==> src/rtl/cnn_pkg.sv <==
// Shared types and helpers for the CNN streaming stages.
// relu is written at MAX_W so that any sample width up to MAX_W can call it.
package cnn_pkg;

    localparam int unsigned SAMPLE_W = 16;
    localparam int unsigned MAX_W    = 64;

    typedef logic signed [SAMPLE_W-1:0] sample_t;

    // The sign bit decides, so the most negative value also clamps to zero.
    function automatic logic signed [MAX_W-1:0] relu(input logic signed [MAX_W-1:0] x);
        return x[MAX_W-1] ? '0 : x;
    endfunction

endpackage

==> src/rtl/pool_fifo.sv <==
// Synchronous FIFO with a registered head that holds its last value once drained.
module pool_fifo #(
    parameter int unsigned WIDTH = 16,
    parameter int unsigned DEPTH = 2
) (
    input  logic                         clk,
    input  logic                         reset,
    input  logic                         push,
    input  logic [WIDTH-1:0]             push_data,
    input  logic                         pop,
    output logic                         full,
    output logic                         empty,
    output logic [$clog2(DEPTH+1)-1:0]   count,
    output logic [WIDTH-1:0]             head_data
);

    localparam int unsigned PW = (DEPTH > 1) ? $clog2(DEPTH) : 1;
    localparam int unsigned CW = $clog2(DEPTH+1);

    logic [WIDTH-1:0] mem [DEPTH];
    logic [PW-1:0]    rd_ptr;
    logic [PW-1:0]    wr_ptr;
    logic             do_push;
    logic             do_pop;

    function automatic logic [PW-1:0] ptr_inc(input logic [PW-1:0] p);
        return (p == PW'(DEPTH-1)) ? '0 : p + 1'b1;
    endfunction

    assign full    = (count == CW'(DEPTH));
    assign empty   = (count == '0);
    assign do_push = push & ~full;
    assign do_pop  = pop & ~empty;

    always_ff @(posedge clk) begin
        if (do_push) begin
            mem[wr_ptr] <= push_data;
        end
    end

    always_ff @(posedge clk) begin
        if (reset) begin
            rd_ptr    <= '0;
            wr_ptr    <= '0;
            count     <= '0;
            head_data <= '0;
        end else begin
            if (do_push) begin
                wr_ptr <= ptr_inc(wr_ptr);
            end
            if (do_pop) begin
                rd_ptr <= ptr_inc(rd_ptr);
            end
            if (do_push && !do_pop) begin
                count <= count + 1'b1;
            end else if (do_pop && !do_push) begin
                count <= count - 1'b1;
            end
            // Head loads the pushed word only when it becomes the sole entry.
            if (do_push && (empty || (do_pop && count == CW'(1)))) begin
                head_data <= push_data;
            end else if (do_pop && count > CW'(1)) begin
                head_data <= mem[ptr_inc(rd_ptr)];
            end
        end
    end

endmodule

==> src/rtl/relu_maxpool_stream.sv <==
// ReLU followed by non-overlapping max-pooling over fixed-length frames,
// buffered by a small output FIFO.
module relu_maxpool_stream
    import cnn_pkg::*;
#(
    parameter int unsigned WIDTH = 16,
    parameter int unsigned LENY  = 24,
    parameter int unsigned POOL  = 2,
    parameter int unsigned DEPTH = 2
) (
    input  logic                    clk,
    input  logic                    reset,
    input  logic signed [WIDTH-1:0] s_data_in_y,
    input  logic                    s_valid_y,
    output logic                    s_ready_y,
    output logic signed [WIDTH-1:0] m_data_out_z,
    output logic                    m_valid_z,
    input  logic                    m_ready_z
);

    localparam int unsigned OUTLEN  = (LENY + POOL - 1) / POOL;
    localparam bit          PARTIAL = (OUTLEN * POOL) != LENY;
    localparam int unsigned EW      = (LENY > 1) ? $clog2(LENY) : 1;
    localparam int unsigned WW      = (POOL > 1) ? $clog2(POOL) : 1;
    localparam int unsigned CW      = $clog2(DEPTH+1);

    logic [EW-1:0]           elem_cnt;
    logic [WW-1:0]           win_cnt;
    logic signed [WIDTH-1:0] max_reg;
    logic signed [WIDTH-1:0] relu_x;
    logic signed [WIDTH-1:0] cand;
    logic                    accept;
    logic                    last_in_win;
    logic                    last_in_frame;
    logic                    close_win;
    logic                    fifo_full;
    logic                    fifo_empty;
    logic [CW-1:0]           fifo_count;
    logic [WIDTH-1:0]        fifo_head;

    assign accept        = s_valid_y & s_ready_y;
    assign last_in_win   = (win_cnt == WW'(POOL-1));
    assign last_in_frame = (elem_cnt == EW'(LENY-1));
    // Without a partial tail the frame end always coincides with a window end.
    assign close_win     = last_in_win | (PARTIAL & last_in_frame);

    always_comb begin
        relu_x = WIDTH'(relu({{(MAX_W-WIDTH){s_data_in_y[WIDTH-1]}}, s_data_in_y}));
        cand   = relu_x;
        if (win_cnt != '0 && max_reg > relu_x) begin
            cand = max_reg;
        end
    end

    always_ff @(posedge clk) begin
        if (reset) begin
            elem_cnt <= '0;
            win_cnt  <= '0;
            max_reg  <= '0;
        end else if (accept) begin
            max_reg  <= cand;
            elem_cnt <= last_in_frame ? '0 : elem_cnt + 1'b1;
            win_cnt  <= close_win ? '0 : win_cnt + 1'b1;
        end
    end

    pool_fifo #(
        .WIDTH (WIDTH),
        .DEPTH (DEPTH)
    ) u_fifo (
        .clk       (clk),
        .reset     (reset),
        .push      (accept & close_win),
        .push_data (cand),
        .pop       (m_valid_z & m_ready_z),
        .full      (fifo_full),
        .empty     (fifo_empty),
        .count     (fifo_count),
        .head_data (fifo_head)
    );

    assign s_ready_y    = ~fifo_full;
    assign m_valid_z    = ~fifo_empty;
    assign m_data_out_z = fifo_head;

    count_in_range: assert property (@(posedge clk) disable iff (reset)
        fifo_count <= CW'(DEPTH));

endmodule

==> config.mk <==
export PLATFORM = ihp-sg13g2
export DESIGN_NAME = relu_maxpool_stream
export DESIGN_NICKNAME = d
export VERILOG_FILES = /design/src/rtl/cnn_pkg.sv /design/src/rtl/pool_fifo.sv /design/src/rtl/relu_maxpool_stream.sv
export SDC_FILE = /design/constraint.sdc
export NUM_CORES = 1
export LEC_CHECK = 0
export ABC_CLOCK_PERIOD_IN_PS = 1600
export BUFFER_PORTS_ARGS = -buffer_cell sg13g2_buf_2
export CAP_MARGIN = 15
export CORE_UTILIZATION = 40
export DETAILED_ROUTE_END_ITERATION = 12
export PLACE_DENSITY = 0.63
export RECOVER_POWER = 100
export SYNTH_ARGS = -nofsm -noshare
export SYNTH_HDL_FRONTEND = slang
export SYNTH_SLANG_ARGS = --single-unit
==> constraint.sdc <==
create_clock -name clk -period 1.6 [get_ports clk]
set_clock_uncertainty 0.05 [all_clocks]
set_input_delay 0 -clock clk [delete_from_list [all_inputs] [get_ports clk]]
set_output_delay 0 -clock clk [all_outputs]
set_load 0.05 [all_outputs]
Word level (Yosys, flattened, before mapping)
Memory sizes are Yosys's and may differ from the RTL's.
Index checks and enable logic that the tools add are counted.
{ "totals": {"register_bits": 37, "ramBits": 32, "input_bits": 20, "output_inout_bits": 18, "wordCells": 46, "memories": 1} }
{ "classes": {"addsub": 5, "order_cmp": 2, "eq_ne": 2, "muxes": 11, "bitwise_logic": 7, "reduce_logical": 12} }
{ "memory_table": {"columns": ["memory", "words", "word_bits", "rd", "rd_clocked_by_memory_dff", "write_ports", "line", "source"], "rows": [
  ["u_fifo.mem", 2, 16, 1, 0, 1, "pool_fifo.sv:20", "logic [WIDTH-1:0] mem [DEPTH];"]
]} }
{ "op_table": {"columns": ["cell", "count"], "rows": [
  ["two-way mux 16 bit", 3],
  ["greater-than comparator 16 bit", 1],
  ["two-way mux 15 bit", 1],
  ["logical AND 1 bit", 6],
  ["bitwise AND 1 bit", 5],
  ["two-way mux 1 bit", 5],
  ["two-way mux 2 bit", 2],
  ["nonzero test 2 bit", 2],
  ["adder 1 bit (second input constant)", 3],
  ["adder 2 x 1 -> 2 bit (second input constant)", 1],
  ["== test 2 x 1 -> 1 bit (second input constant)", 1],
  ["== test 2 bit (second input constant)", 1],
  ["greater-than comparator 2 x 1 -> 1 bit (second input constant)", 1],
  ["zero test 1 bit", 2],
  ["zero test 2 bit", 1],
  ["NOT 1 bit", 2],
  ["subtractor 2 x 1 -> 2 bit (second input constant)", 1],
  ["logical OR 1 bit", 1]
]} }

Logic depth before layout (Yosys ltp)
Gate-level depths: netlist (run 1).
{ "depth": {"word_depth": 9, "depth_mapped": 11, "depth_no_buf": 8} }

Hierarchy
From an unflattened synthesis (run 1), not the netlist that was laid out.
{ "hier_totals": {"cells_unflattened": 394, "area_unflattened_um2": 7041.4} }
{ "by_module_without_submodules": {"columns": ["mod", "instances", "cells_each", "area_each_um2", "seq_area_each_um2"], "rows": [
  ["pool_fifo", 1, 204, 4539.6, 2547.4],
  ["relu_maxpool_stream", 1, 190, 2501.8, 783.8]
]} }

Worst setup path after synthesis (run 1)
Ideal clock, no wire load.
{ "synth_timing": {"kind": "flip-flop to flip-flop", "from": "register max_reg[11]", "to": "register max_reg[11]", "setup_time_ns": 0.122, "arrival_time_ns": 1.339, "t_required_ns": 1.428, "slack_ns": 0.090, "stages_incl_launch_ff": 11, "n_path_buf": 2, "period_less_slack_ns": 1.510, "path_cell_list": "dfrbpq_1 -> or2_1 -> a21o_1 -> a221oi_1 -> and2_1 -> a21oi_1 -> o21ai_1 -> buf_8 -> nor2b_1 -> buf_4 -> mux2_1"} }
{ "synth_between": {"elab_chain_len": 3} }
{ "synth_lines": {"columns": ["item", "line", "source"], "rows": [
  ["start, declared", "relu_maxpool_stream.sv:29", "logic signed [WIDTH-1:0] max_reg;"],
  ["start signal, assigned", "relu_maxpool_stream.sv:61", "max_reg <= cand;"],
  ["greater-than comparator 16 bit", "relu_maxpool_stream.sv:50", "if (win_cnt != '0 && max_reg > relu_x) begin"],
  ["logical AND 1 bit", "relu_maxpool_stream.sv:50", null],
  ["two-way mux 16 bit (*)", "relu_maxpool_stream.sv:50", null]
]} }
Every way passes the cells marked *; elsewhere a longest branch is shown, timed or not.
A chain may end at the register's enable or synchronous reset.

Worst setup path after layout (run 1)
{ "layout_timing": {"from": "register max_reg[11]", "to": "register max_reg[0]"} }
{ "layout_between": {"elab_chain_len": 3} }
{ "layout_lines": {"columns": ["item", "line"], "rows": [
  ["greater-than comparator 16 bit", "relu_maxpool_stream.sv:50"],
  ["logical AND 1 bit", "relu_maxpool_stream.sv:50"],
  ["two-way mux 16 bit", "relu_maxpool_stream.sv:50"]
]} }
No other way between the ends.

==> reports/metrics.yaml, run 1 <==
pwr:
  switching_share_pct: 19.4
  power_leakage_nw: 550
  p_clk_share_pct: 29.5
  combPwrFrac_pct: 12.5
  peakVddDrop_uv: 27800
  p_sw_w: 0.000842
  p_int_w: 0.00350
  p_per_area_nw_per_um2: 497
  power_w: 0.00434
  seq_power_share_pct: 58.0
cells_and_area:
  num_antenna_cells: 0
  largest_reg_flops: 30
  layout.nets: 616
  drive_above_1_share_pct: 13.6
  syn2layout_area_growth_pct: 27.5
  fill_cells: 977
drt:
  vias_per_cell: 5.43
  first_iter_violations: 168
  routed_wl_um: 13200
  ant_nets: 0
  drc_errors: 0
  vias: 3305
  firstDrtPassIters: 4
  wire_per_inst_um: 21.6
die:
  start_util_pct: 40.8
  rows: 34
  pin_count: 38
  dieArea_um2: 27500
  num_tap_cells: 0
  dieHeight_um: 166
  die_x_um: 166
  core_area_um2: 16800
place:
  place_congestion: 0.476
  dpl.hpwl_um: 10200
  io_buffer_count: 36
cts:
  ctsRootBufferMaster: "buf_4"
  clk_latency_ns: 0.33
  cts.sinks: 65
  cts_max_path_buffers: 2
  cts_buffers: 17
  cts_tree: "done"
  htreeDepth: 4
  clk_pin_slew_ns: 0.04
global_routing:
  antenna_found_initial: 0
  overflow: 0
  track_usage_pct: 6.81
  first_global_vias: 3429
  grt_max_degree: 17
  grt_pass1_wl_um: 21400
synth:
  seq_area_frac_synth_pct: 46.5
  synth_cell_type_count: 33
  netlist_area_um2: 6850
  yosysMostFrequentCell: "dfrbpq_1"
  yosysTopAreaCell: "dfrbpq_1"
  synth_top_area_share_pct: 46.5
  ys_seq_elements: 65
  avgSynthCellArea_um2: 16.1
  synth_common_cells: "65 x dfrbpq_1, 59 x o21ai_1, 42 x nor2_1"
  yosysWarningCount: 1
  syn_inst: 425
  synth_flop_cell: "dfrbpq_1"
  synth_area_leaders: "dfrbpq_1 47%, mux2_1 9.0%, o21ai_1 7.8%, nor2_1 4.5%, nand2_1 4.3%"
sta:
  hold_violations: 0
  drv_fanout: 1
  fin_tns_setup_ns: -0.828
  fmax_mhz: 602
  fin_crit_sh_pct: 104
  maxSlewHeadroom_pct: 89.0
  tightest_slew_ns: 0.275
  timing.final.ws_setup_ns: -0.0604
  finalCriticalPeriod_ns: 1.66
  holdWs_ns: 0.0319
  drv_slew: 0
  setup-violations-final: 33
  rsz0062_at_grt: "yes"
critical_path:
  cp.required_ns: 1.77
  timing_worst_setup_path_type: "register to register"
  worst_setup_path_startpoint: "max_reg[11]$_SDFFE_PP0P_"
  crit_path_max_fanout: 6
  startpoint_type: "register"
  critPathArrivalTime_ns: 1.83
  r2r_start: "max_reg[11]$_SDFFE_PP0P_"
  worst_setup_path_end_kind: "register"
outcome:
  status: "complete, but fails checks"
  violations: "max-fanout violations, negative setup slack"
hold_path:
  min_from: "s_data_in_y[14]"
  hold_class: "input port to register"
run:
  maxCapViolations: 0
==> area by class of cell <==
cell class / instances / area (um^2) / share of cell area (%)
Clock buffer: 17 / 392 / 4.49
Clock inverter: 15 / 81.6 / 0.935
Inverter: 19 / 105 / 1.21
Multi-Input combinational cell: 308 / 3270 / 37.4
Sequential cell: 65 / 3190 / 36.5
Tie cell: 66 / 479 / 5.49
Timing Repair Buffer: 119 / 1220 / 13.9
==> cell usage in the layout, fill, tap and decap left out, types with 2 or more instances in the layout <==
master         netlist  layout
buf_1               23      67
tiehi                1      65
dfrbpq_1            65      63
o21ai_1             59      59
nor2_1              42      42
nand2_1             41      41
inv_1               19      33
mux2_1              34      29
nand2b_1            29      27
buf_2                2      26
buf_8                1      22
a22oi_1             19      19
dlygate4sd3_1        0      18
or2_1               17      17
mux2_2              10      15
a21oi_1             15      10
nor2b_1             10       8
a21oi_2              0       5
a21o_1               5       5
and2_1               5       5
nand2b_2             2       4
xnor2_1              4       4
a221oi_1             3       3
and4_1               3       3
nand4_1              2       2
nor2b_2              0       2
nand3_1              2       2
buf_4                3       2
dfrbpq_2             0       2
==> metal layers <==
metal | track usage (%) | vias up | wire length (um)
Metal5 | 0 | - | 0
Metal2 | 17.6 | 1473 | 7150
Metal4 | 0 | 0 | 332
Metal1 | - | 1776 | -
Metal3 | 10.4 | 56 | 5690
==> worst paths after layout <==
kind / to / slack [ns] / cells past startpoint
max reg2reg: max_reg[0]$_SDFFE_PP0P_ / -0.06 / 11
min reg2reg: u_fifo.mem[0][9]$_DFFE_PP_ / 0.23 / 2
max: max_reg[0]$_SDFFE_PP0P_ / -0.06 / 11
min: max_reg[14]$_SDFFE_PP0P_ / 0.03 / 5
==> logic make-up after synthesis <==
kind of cell    share of synthesized area [%]
simple gates                             19.4
buf+inv                                  6.52
xor+xnor                                 1.06
mux                                      11.9
other cells                             0.212
flops                                    46.5
compound gates                           14.4
==> metrics by stage <==
stage / cell area (um^2) / util (%) / cells / worst slack [ns]
6_report: 8730 / 52.0 / 609 / -0.0604
5_1_grt: 8730 / 52.0 / 609 / -0.213
4_1_cts: 8660 / 51.6 / 606 / -0.0524
3_5_place_dp: 7820 / 46.6 / 555 / -0.0692
3_3_place_gp: 7820 / 46.6 / 555 / -0.0317
2_1_floorplan: 7310 / - / 489 / 0.0896
==> worst max-delay path, stage by stage (launching register included) <==
cell	delay [ns]
dfrbpq_2	0.19
nand3b_1	0.08
a21o_1	0.13
a221oi_1	0.23
nand2_2	0.11
o21ai_1	0.11
o21ai_1	0.13
buf_8	0.12
buf_8	0.08
nand2b_2	0.05
buf_8	0.09
mux2_1	0.16
==> power by group through the flow <==
stage | clock, W | sequential [W] | combinational [W]
floorplan | 0 | 0.00254 | 0.000348
global placement | 0 | 0.00253 | 0.000477
detailed placement | 0 | 0.00254 | 0.000488
CTS | 0.00131 | 0.00252 | 0.000528
global route | 0.00139 | 0.00253 | 0.000602
finish | 0.00128 | 0.00252 | 0.000542
==> repair_timing <==
action                                 CTS  global route
endpoints found under the hold margin   34             0
setup buffers                            1             3
pin swaps                               16            19
gates resized for setup                 13            12
hold buffers                            18             0
setup endpoints to repair               44            60
(Power assumes the default switching activity.)
==> run 2, diff against run 1 <==
- ABC_CLOCK_PERIOD_IN_PS: 1600 -> 1500
- TNS_END_PERCENT: not set -> 30
- clock period: 1.6 -> 1.5 ns (I/O delays scaled with it)
==> run 2 against run 1 <==
Net effect:
- the run still ends with max-fanout violations, negative setup slack unresolved
- flip-flop and latch count is the same
- worst setup slack got worse by 0.071 ns
- register-to-register slack worse by 0.07 ns
- wire length down 1.5%
==> reports/metrics.yaml, run 2 (synthesized netlist as in run 1, its figures left out) <==
cts:
  cts_buffers: 17  # unchanged
  clk_latency_ns: 0.33  # about the same
  cts_tree: "done"
  cts.sinks: 65  # unchanged
  ctsRootBufferMaster: "buf_4"
  clk_pin_slew_ns: 0.03  # about the same
  cts_max_path_buffers: 2  # unchanged
  htreeDepth: 4  # unchanged
drt:
  vias: 3298  # -0.21%
  routed_wl_um: 13000  # -1.5%
  first_iter_violations: 154  # -8.3%
  vias_per_cell: 5.33  # -1.8%
  firstDrtPassIters: 4  # unchanged
  wire_per_inst_um: 21.0  # -3.1%
  ant_nets: 0  # unchanged
  drc_errors: 0  # unchanged
global_routing:
  overflow: 0  # unchanged
  first_global_vias: 3365  # -1.9%
  grt_pass1_wl_um: 20400  # -4.7%
  antenna_found_initial: 0  # unchanged
  track_usage_pct: 6.48  # -0.33 points
  grt_max_degree: 17  # unchanged
die:
  dieArea_um2: 27500  # unchanged
  die_x_um: 166  # unchanged
  dieHeight_um: 166  # unchanged
  pin_count: 38  # unchanged
  num_tap_cells: 0  # unchanged
  core_area_um2: 16800  # unchanged
  rows: 34  # unchanged
  start_util_pct: 40.8  # unchanged
sta:
  drv_slew: 0  # unchanged
  setup-violations-final: 60  # +82%
  hold_violations: 0  # unchanged
  finalCriticalPeriod_ns: 1.63  # -0.0291 ns
  timing.final.ws_setup_ns: -0.131  # -0.0709 ns
  rsz0062_at_grt: "yes"
  fin_crit_sh_pct: 109  # +5.0 points
  tightest_slew_ns: 0.250  # -0.0251 ns
  maxSlewHeadroom_pct: 90.0  # +1.0 points
  fmax_mhz: 613  # +1.8%
  drv_fanout: 1  # unchanged
pwr:
  power_w: 0.00460  # +6.0%
  peakVddDrop_uv: 7890  # -72%
  power_leakage_nw: 551  # +0.18%
  p_per_area_nw_per_um2: 529  # +6.5%
hold_path:
  hold_class: "input port to register"
place:
  place_area_um2: 7920  # +1.3%
  io_buffer_count: 36  # unchanged
  dpl.hpwl_um: 10100  # -1.0%
  place_congestion: 0.481  # +1.0%
cells_and_area:
  design_area_um2: 8690  # -0.50%
  num_antenna_cells: 0  # unchanged
  final_common_cell: "buf_1"
  layout.nets: 626  # +1.6%
  largest_reg_flops: 30  # unchanged
  drive_above_1_share_pct: 11.6  # -2.0 points
  syn2layout_area_growth_pct: 26.9
  fill_cells: 988  # +1.1%
  final_cell_mix: "82 x buf_1, 65 x tiehi, 64 x dfrbpq_1, 59 x o21ai_1, 42 x nor2_1"
critical_path:
  timing_worst_setup_path_type: "register to register"
  critPathArrivalTime_ns: 1.77  # -0.06 ns
  crit_path_max_fanout: 5  # -1
  startpoint_type: "register"
  cp.required_ns: 1.64  # -0.13 ns
  worst_setup_path_end_kind: "register"
  rrSetupSlack_ns: -0.13  # -0.07 ns
outcome:
  violations: "max-fanout violations, negative setup slack"
  status: "complete, but fails checks"
run:
  maxCapViolations: 0  # unchanged
[run 2: final timing paths]
kind / from / endpoint / cells past startpoint
setup reg to reg: max_reg[14]$_SDFFE_PP0P_ / u_fifo.mem[0][0]$_DFFE_PP_ / 12
hold / removal: s_data_in_y[11] / max_reg[11]$_SDFFE_PP0P_ / 5
setup / recovery: max_reg[14]$_SDFFE_PP0P_ / u_fifo.mem[0][0]$_DFFE_PP_ / 12
hold reg to reg: u_fifo.mem[0][1]$_DFFE_PP_ / u_fifo.mem[0][1]$_DFFE_PP_ / 2
[run 2: routing by layer]
metal	vias up	track usage (%)	wire [um]
Metal4	0	0	353
Metal5	-	0	0
Metal3	48	10.7	5820
Metal1	1794	-	-
Metal2	1456	15.7	6800
[run 2: what timing repair did]
| item | in CTS | in global routing |
|---|---|---|
| setup endpoints to repair | 60 | 60 |
| resized for setup | 7 | 7 |
| hold buffers | 14 | 0 |
| pin swaps | 31 | 3 |
| setup buffers | 2 | 0 |
| endpoints found under the hold margin | 27 | 0 |
[run 2: area by class of cell]
class / count / area, um^2 / share of cell area, %
tie cells: 66 / 479 / 5.51
clock inverters: 15 / 81.6 / 0.940
clock buffers: 17 / 392 / 4.51
multi-input cells: 308 / 3220 / 37.1
repair buffers: 129 / 1220 / 14.1
flip-flops and latches: 65 / 3190 / 36.7
inverters: 19 / 103 / 1.19
[run 2: power by group]
part           total, W  switching, W  internal, W
clock network   0.00135      0.000521     0.000832
logic          0.000567      0.000290     0.000278
registers       0.00268     0.0000649      0.00261
total           0.00460      0.000875      0.00372
[run 2: metrics by stage]
stage | util [%] | TNS (ns) | hold slack [ns] | worst slack, ns | std cells
6_report | 51.8 | -6.04 | 0.0248 | -0.131 | 619
5_1_grt | 51.8 | -12.24 | 0.0264 | -0.241 | 619
4_1_cts | 51.8 | -4.40 | 0.00761 | -0.122 | 619
3_5_place_dp | 47.2 | -6.99 | 0.214 | -0.151 | 571
3_3_place_gp | 47.2 | -4.94 | 0.208 | -0.112 | 571
2_1_floorplan | - | -0.0345 | 0.0926 | -0.00576 | 489
[run 2: critical path, cell delays in order, from the launching register on]
cell and delay, ns:
dfrbpq_1 0.17, nand2b_1 0.10, buf_2 0.09, a21oi_2 0.06
a221oi_1 0.04, buf_2 0.11, a221oi_1 0.15, o21ai_1 0.07
o21ai_1 0.11, buf_4 0.14, buf_8 0.09, mux2_2 0.19
o21ai_1 0.11
==> run 3, diff against run 2 <==
- CORE_MARGIN: not set -> 24
- CORE_UTILIZATION: 40 -> 53
- PLACE_DENSITY: 0.63 -> 0.79
- SETUP_SLACK_MARGIN: not set -> 0.05
==> run 3 against run 2 <==
Net effect:
- the flow still finishes with violations (max-fanout violations, negative setup slack)
- sequential power about the same
- final cell count up 0.32%
- clock power about the same
- worst hold slack about the same
- global-route usage up 1.0 points
- largest power group unchanged
==> reports/metrics.yaml, run 3 (synthesized netlist as in run 1, its figures left out) <==
outcome:
  status: "complete, but fails checks"
  violations: "max-fanout violations, negative setup slack"
cts:
  clk_pin_slew_ns: 0.03  # about the same
  cts_tree: "done"
  ctsRootBufferMaster: "buf_4"
  cts_buffers: 17  # unchanged
  cts.sinks: 65  # unchanged
  cts_max_path_buffers: 2  # unchanged
  htreeDepth: 4  # unchanged
  clk_latency_ns: 0.34  # about the same
critical_path:
  crit_buf_inv: 3  # -1
  cp_cell_sequence: "buf_2 -> nand2b_1 -> nand3_1 -> nand4_1 -> a221oi_1 -> o21ai_1 -> o21ai_1 -> buf_2 -> buf_8 -> mux2_2 -> o21ai_1"
  r2r_start: "max_reg[11]$_SDFFE_PP0P_"
  slowest_delay_ns: 0.20  # about the same
  path_delay_family: "compound AO/OA/AOI/OAI gates"
  startpoint_type: "register"
  r2r-end: "u_fifo.mem[1][5]$_DFFE_PP_"
  crit_path_max_fanout: 5  # unchanged
  crit_slowest_cell: "mux2_2"
  cp.required_ns: 1.64  # about the same
  rr_worst_depth: 11  # -1
  timing_worst_setup_path_type: "register to register"
  cpMostUsedCell: "o21ai_1"
  rrSetupSlack_ns: -0.18  # -0.05 ns
  worst_setup_path_end_kind: "register"
  critPathArrivalTime_ns: 1.83  # +0.06 ns
sta:
  rsz0062_at_grt: "yes"
  timing.final.ws_setup_ns: -0.182  # -0.0507 ns
  fin_tns_setup_ns: -8.12  # -2.09 ns
  hold_violations: 0  # unchanged
  drv_slew: 0  # unchanged
  maxSlewHeadroom_pct: 89.9  # -0.17 points
  fmax_mhz: 595  # -3.0%
  finalCriticalPeriod_ns: 1.68  # +0.0507 ns
  tightest_slew_ns: 0.254  # +0.00416 ns
  drv_fanout: 1  # unchanged
  setup-violations-final: 60  # unchanged
  fin_crit_sh_pct: 112  # +3.4 points
cells_and_area:
  final_cell_mix: "81 x buf_1, 65 x tiehi, 64 x dfrbpq_1, 59 x o21ai_1, 42 x nor2_1"
  num_antenna_cells: 0  # unchanged
  drive_above_1_share_pct: 11.8  # +0.12 points
  layout.nets: 628  # +0.32%
  multiInputGateArea_um2: 3240  # +0.39%
  syn2layout_area_growth_pct: 27.9
  final_common_cell: "buf_1"
  area.sequential_um2: 3190  # unchanged
  fill_cells: 593  # -40%
  largest_reg_flops: 30  # unchanged
drt:
  metal2Wirelength_um: 7350  # +8.2%
  ant_nets: 0  # unchanged
  wire_per_inst_um: 21.7  # +3.8%
  drc_errors: 0  # unchanged
  vias: 3452  # +4.7%
  firstDrtPassIters: 4  # unchanged
  vias_per_cell: 5.56  # +4.3%
  dr_wl_metal3_um: 5630  # -3.3%
  highest_layer: "Metal5"
  first_iter_violations: 281  # +82%
  routed_wl_um: 13500  # +4.1%
  wl_metal4_um: 509  # +44%
pwr:
  p_per_area_nw_per_um2: 528  # -0.27%
  peakVddDrop_uv: 8160  # +3.3%
  power_leakage_nw: 285  # -48%
die:
  die_x_um: 162  # -2.5%
  rows: 29  # -15%
  dieArea_um2: 26100  # -5.0%
  pin_count: 38  # unchanged
  dieHeight_um: 162  # -2.5%
  num_tap_cells: 0  # unchanged
  core_area_um2: 12400  # -26%
  start_util_pct: 55.1  # +14 points
place:
  dpl_worst_slack_ns: -0.161  # -0.0104 ns
  dpl.hpwl_um: 10400  # +3.3%
  place_congestion: 0.485  # +0.94%
  io_buffer_count: 36  # unchanged
global_routing:
  antenna_found_initial: 0  # unchanged
  first_global_vias: 3500  # +4.0%
  grt_max_degree: 17  # unchanged
  overflow: 0  # unchanged
  grt_pass1_wl_um: 22100  # +8.2%
  track_usage_pct: 7.48  # +1.0 points
hold_path:
  hold_class: "input port to register"
  whs_path_depth: 5  # unchanged
  min_from: "s_data_in_y[6]"
  holdPathEnd: "max_reg[6]$_SDFFE_PP0P_"
run:
  maxCapViolations: 0  # unchanged
run 3: cell count changes in the layout (fill, tap and decap cells not counted), sizes merged:
cell         delta
dlygate4sd3     +4
buf             -2
run 3: worst register-to-register path, stage by stage, from the launching register on:
cell	delay, ns
dfrbpq_2	0.19
buf_2	0.09
nand2b_1	0.09
nand3_1	0.06
nand4_1	0.09
a221oi_1	0.17
o21ai_1	0.07
o21ai_1	0.17
buf_2	0.15
buf_8	0.09
mux2_2	0.20
o21ai_1	0.11
run 3: worst max path at each step:
| stage | slack (ns) | startpoint | endpoint | cells past startpoint |
|---|---|---|---|---|
| CTS | -0.16 | max_reg[11]$_SDFFE_PP0P_ | u_fifo.head_data[9]$_SDFFE_PP0P_ | 10 |
| global placement | -0.12 | s_data_in_y[15] | u_fifo.mem[0][1]$_DFFE_PP_ | 12 |
| global route | -0.25 | max_reg[11]$_SDFFE_PP0P_ | u_fifo.mem[1][5]$_DFFE_PP_ | 10 |
| floorplan | -0.006 | max_reg[11]$_SDFFE_PP0P_ | max_reg[11]$_SDFFE_PP0P_ | 10 |
| detailed placement | -0.16 | s_data_in_y[15] | u_fifo.head_data[9]$_SDFFE_PP0P_ | 13 |
| finish | -0.18 | max_reg[11]$_SDFFE_PP0P_ | u_fifo.mem[1][5]$_DFFE_PP_ | 11 |
run 3: where the power goes:
group          total (W)  internal, W  switching (W)
clock network    0.00136     0.000833       0.000528
registers        0.00268      0.00261      0.0000689
logic           0.000580     0.000282       0.000298
total            0.00462      0.00373       0.000895
run 3: area by class of cell:
cell class	count	area share (%)
tie	66	5.47
clock buffer	17	4.47
timing repair buffer	131	14.6
multi-input combinational	308	37.0
sequential	65	36.4
clock inverter	15	0.932
inverter	19	1.18
run 3: routing by layer:
layer / GRT usage (%) / vias up
Metal1: - / 1807
Metal2: 20.1 / 1545
Metal5: 0 / -
Metal3: 10.8 / 98
Metal4: 0.173 / 2
run 3: per-stage QoR:
| step | utilization, % | power [W] | hold WS (ns) | instance area [um^2] | instances |
|---|---|---|---|---|---|
| 2_1_floorplan | - | 0.00308 | 0.0926 | 7310 | 489 |
| 3_3_place_gp | 63.8 | 0.00321 | 0.203 | 7920 | 568 |
| 3_5_place_dp | 63.8 | 0.00323 | 0.212 | 7920 | 568 |
| 4_1_cts | 70.1 | 0.00463 | 0.00398 | 8710 | 619 |
| 5_1_grt | 70.5 | 0.00481 | 0.0180 | 8760 | 621 |
| 6_report | 70.5 | 0.00462 | 0.0252 | 8760 | 621 |
run 3: what timing repair did:
| item | 4_1_cts | 5_1_grt |
|---|---|---|
| pin swaps | 10 | 9 |
| setup buffers | 1 | 2 |
| hold buffers | 18 | 0 |
| endpoints found under the hold margin | 33 | 0 |
| resized for setup | 5 | 10 |
| setup endpoints to repair | 60 | 60 |
| gates cloned | 0 | 0 |
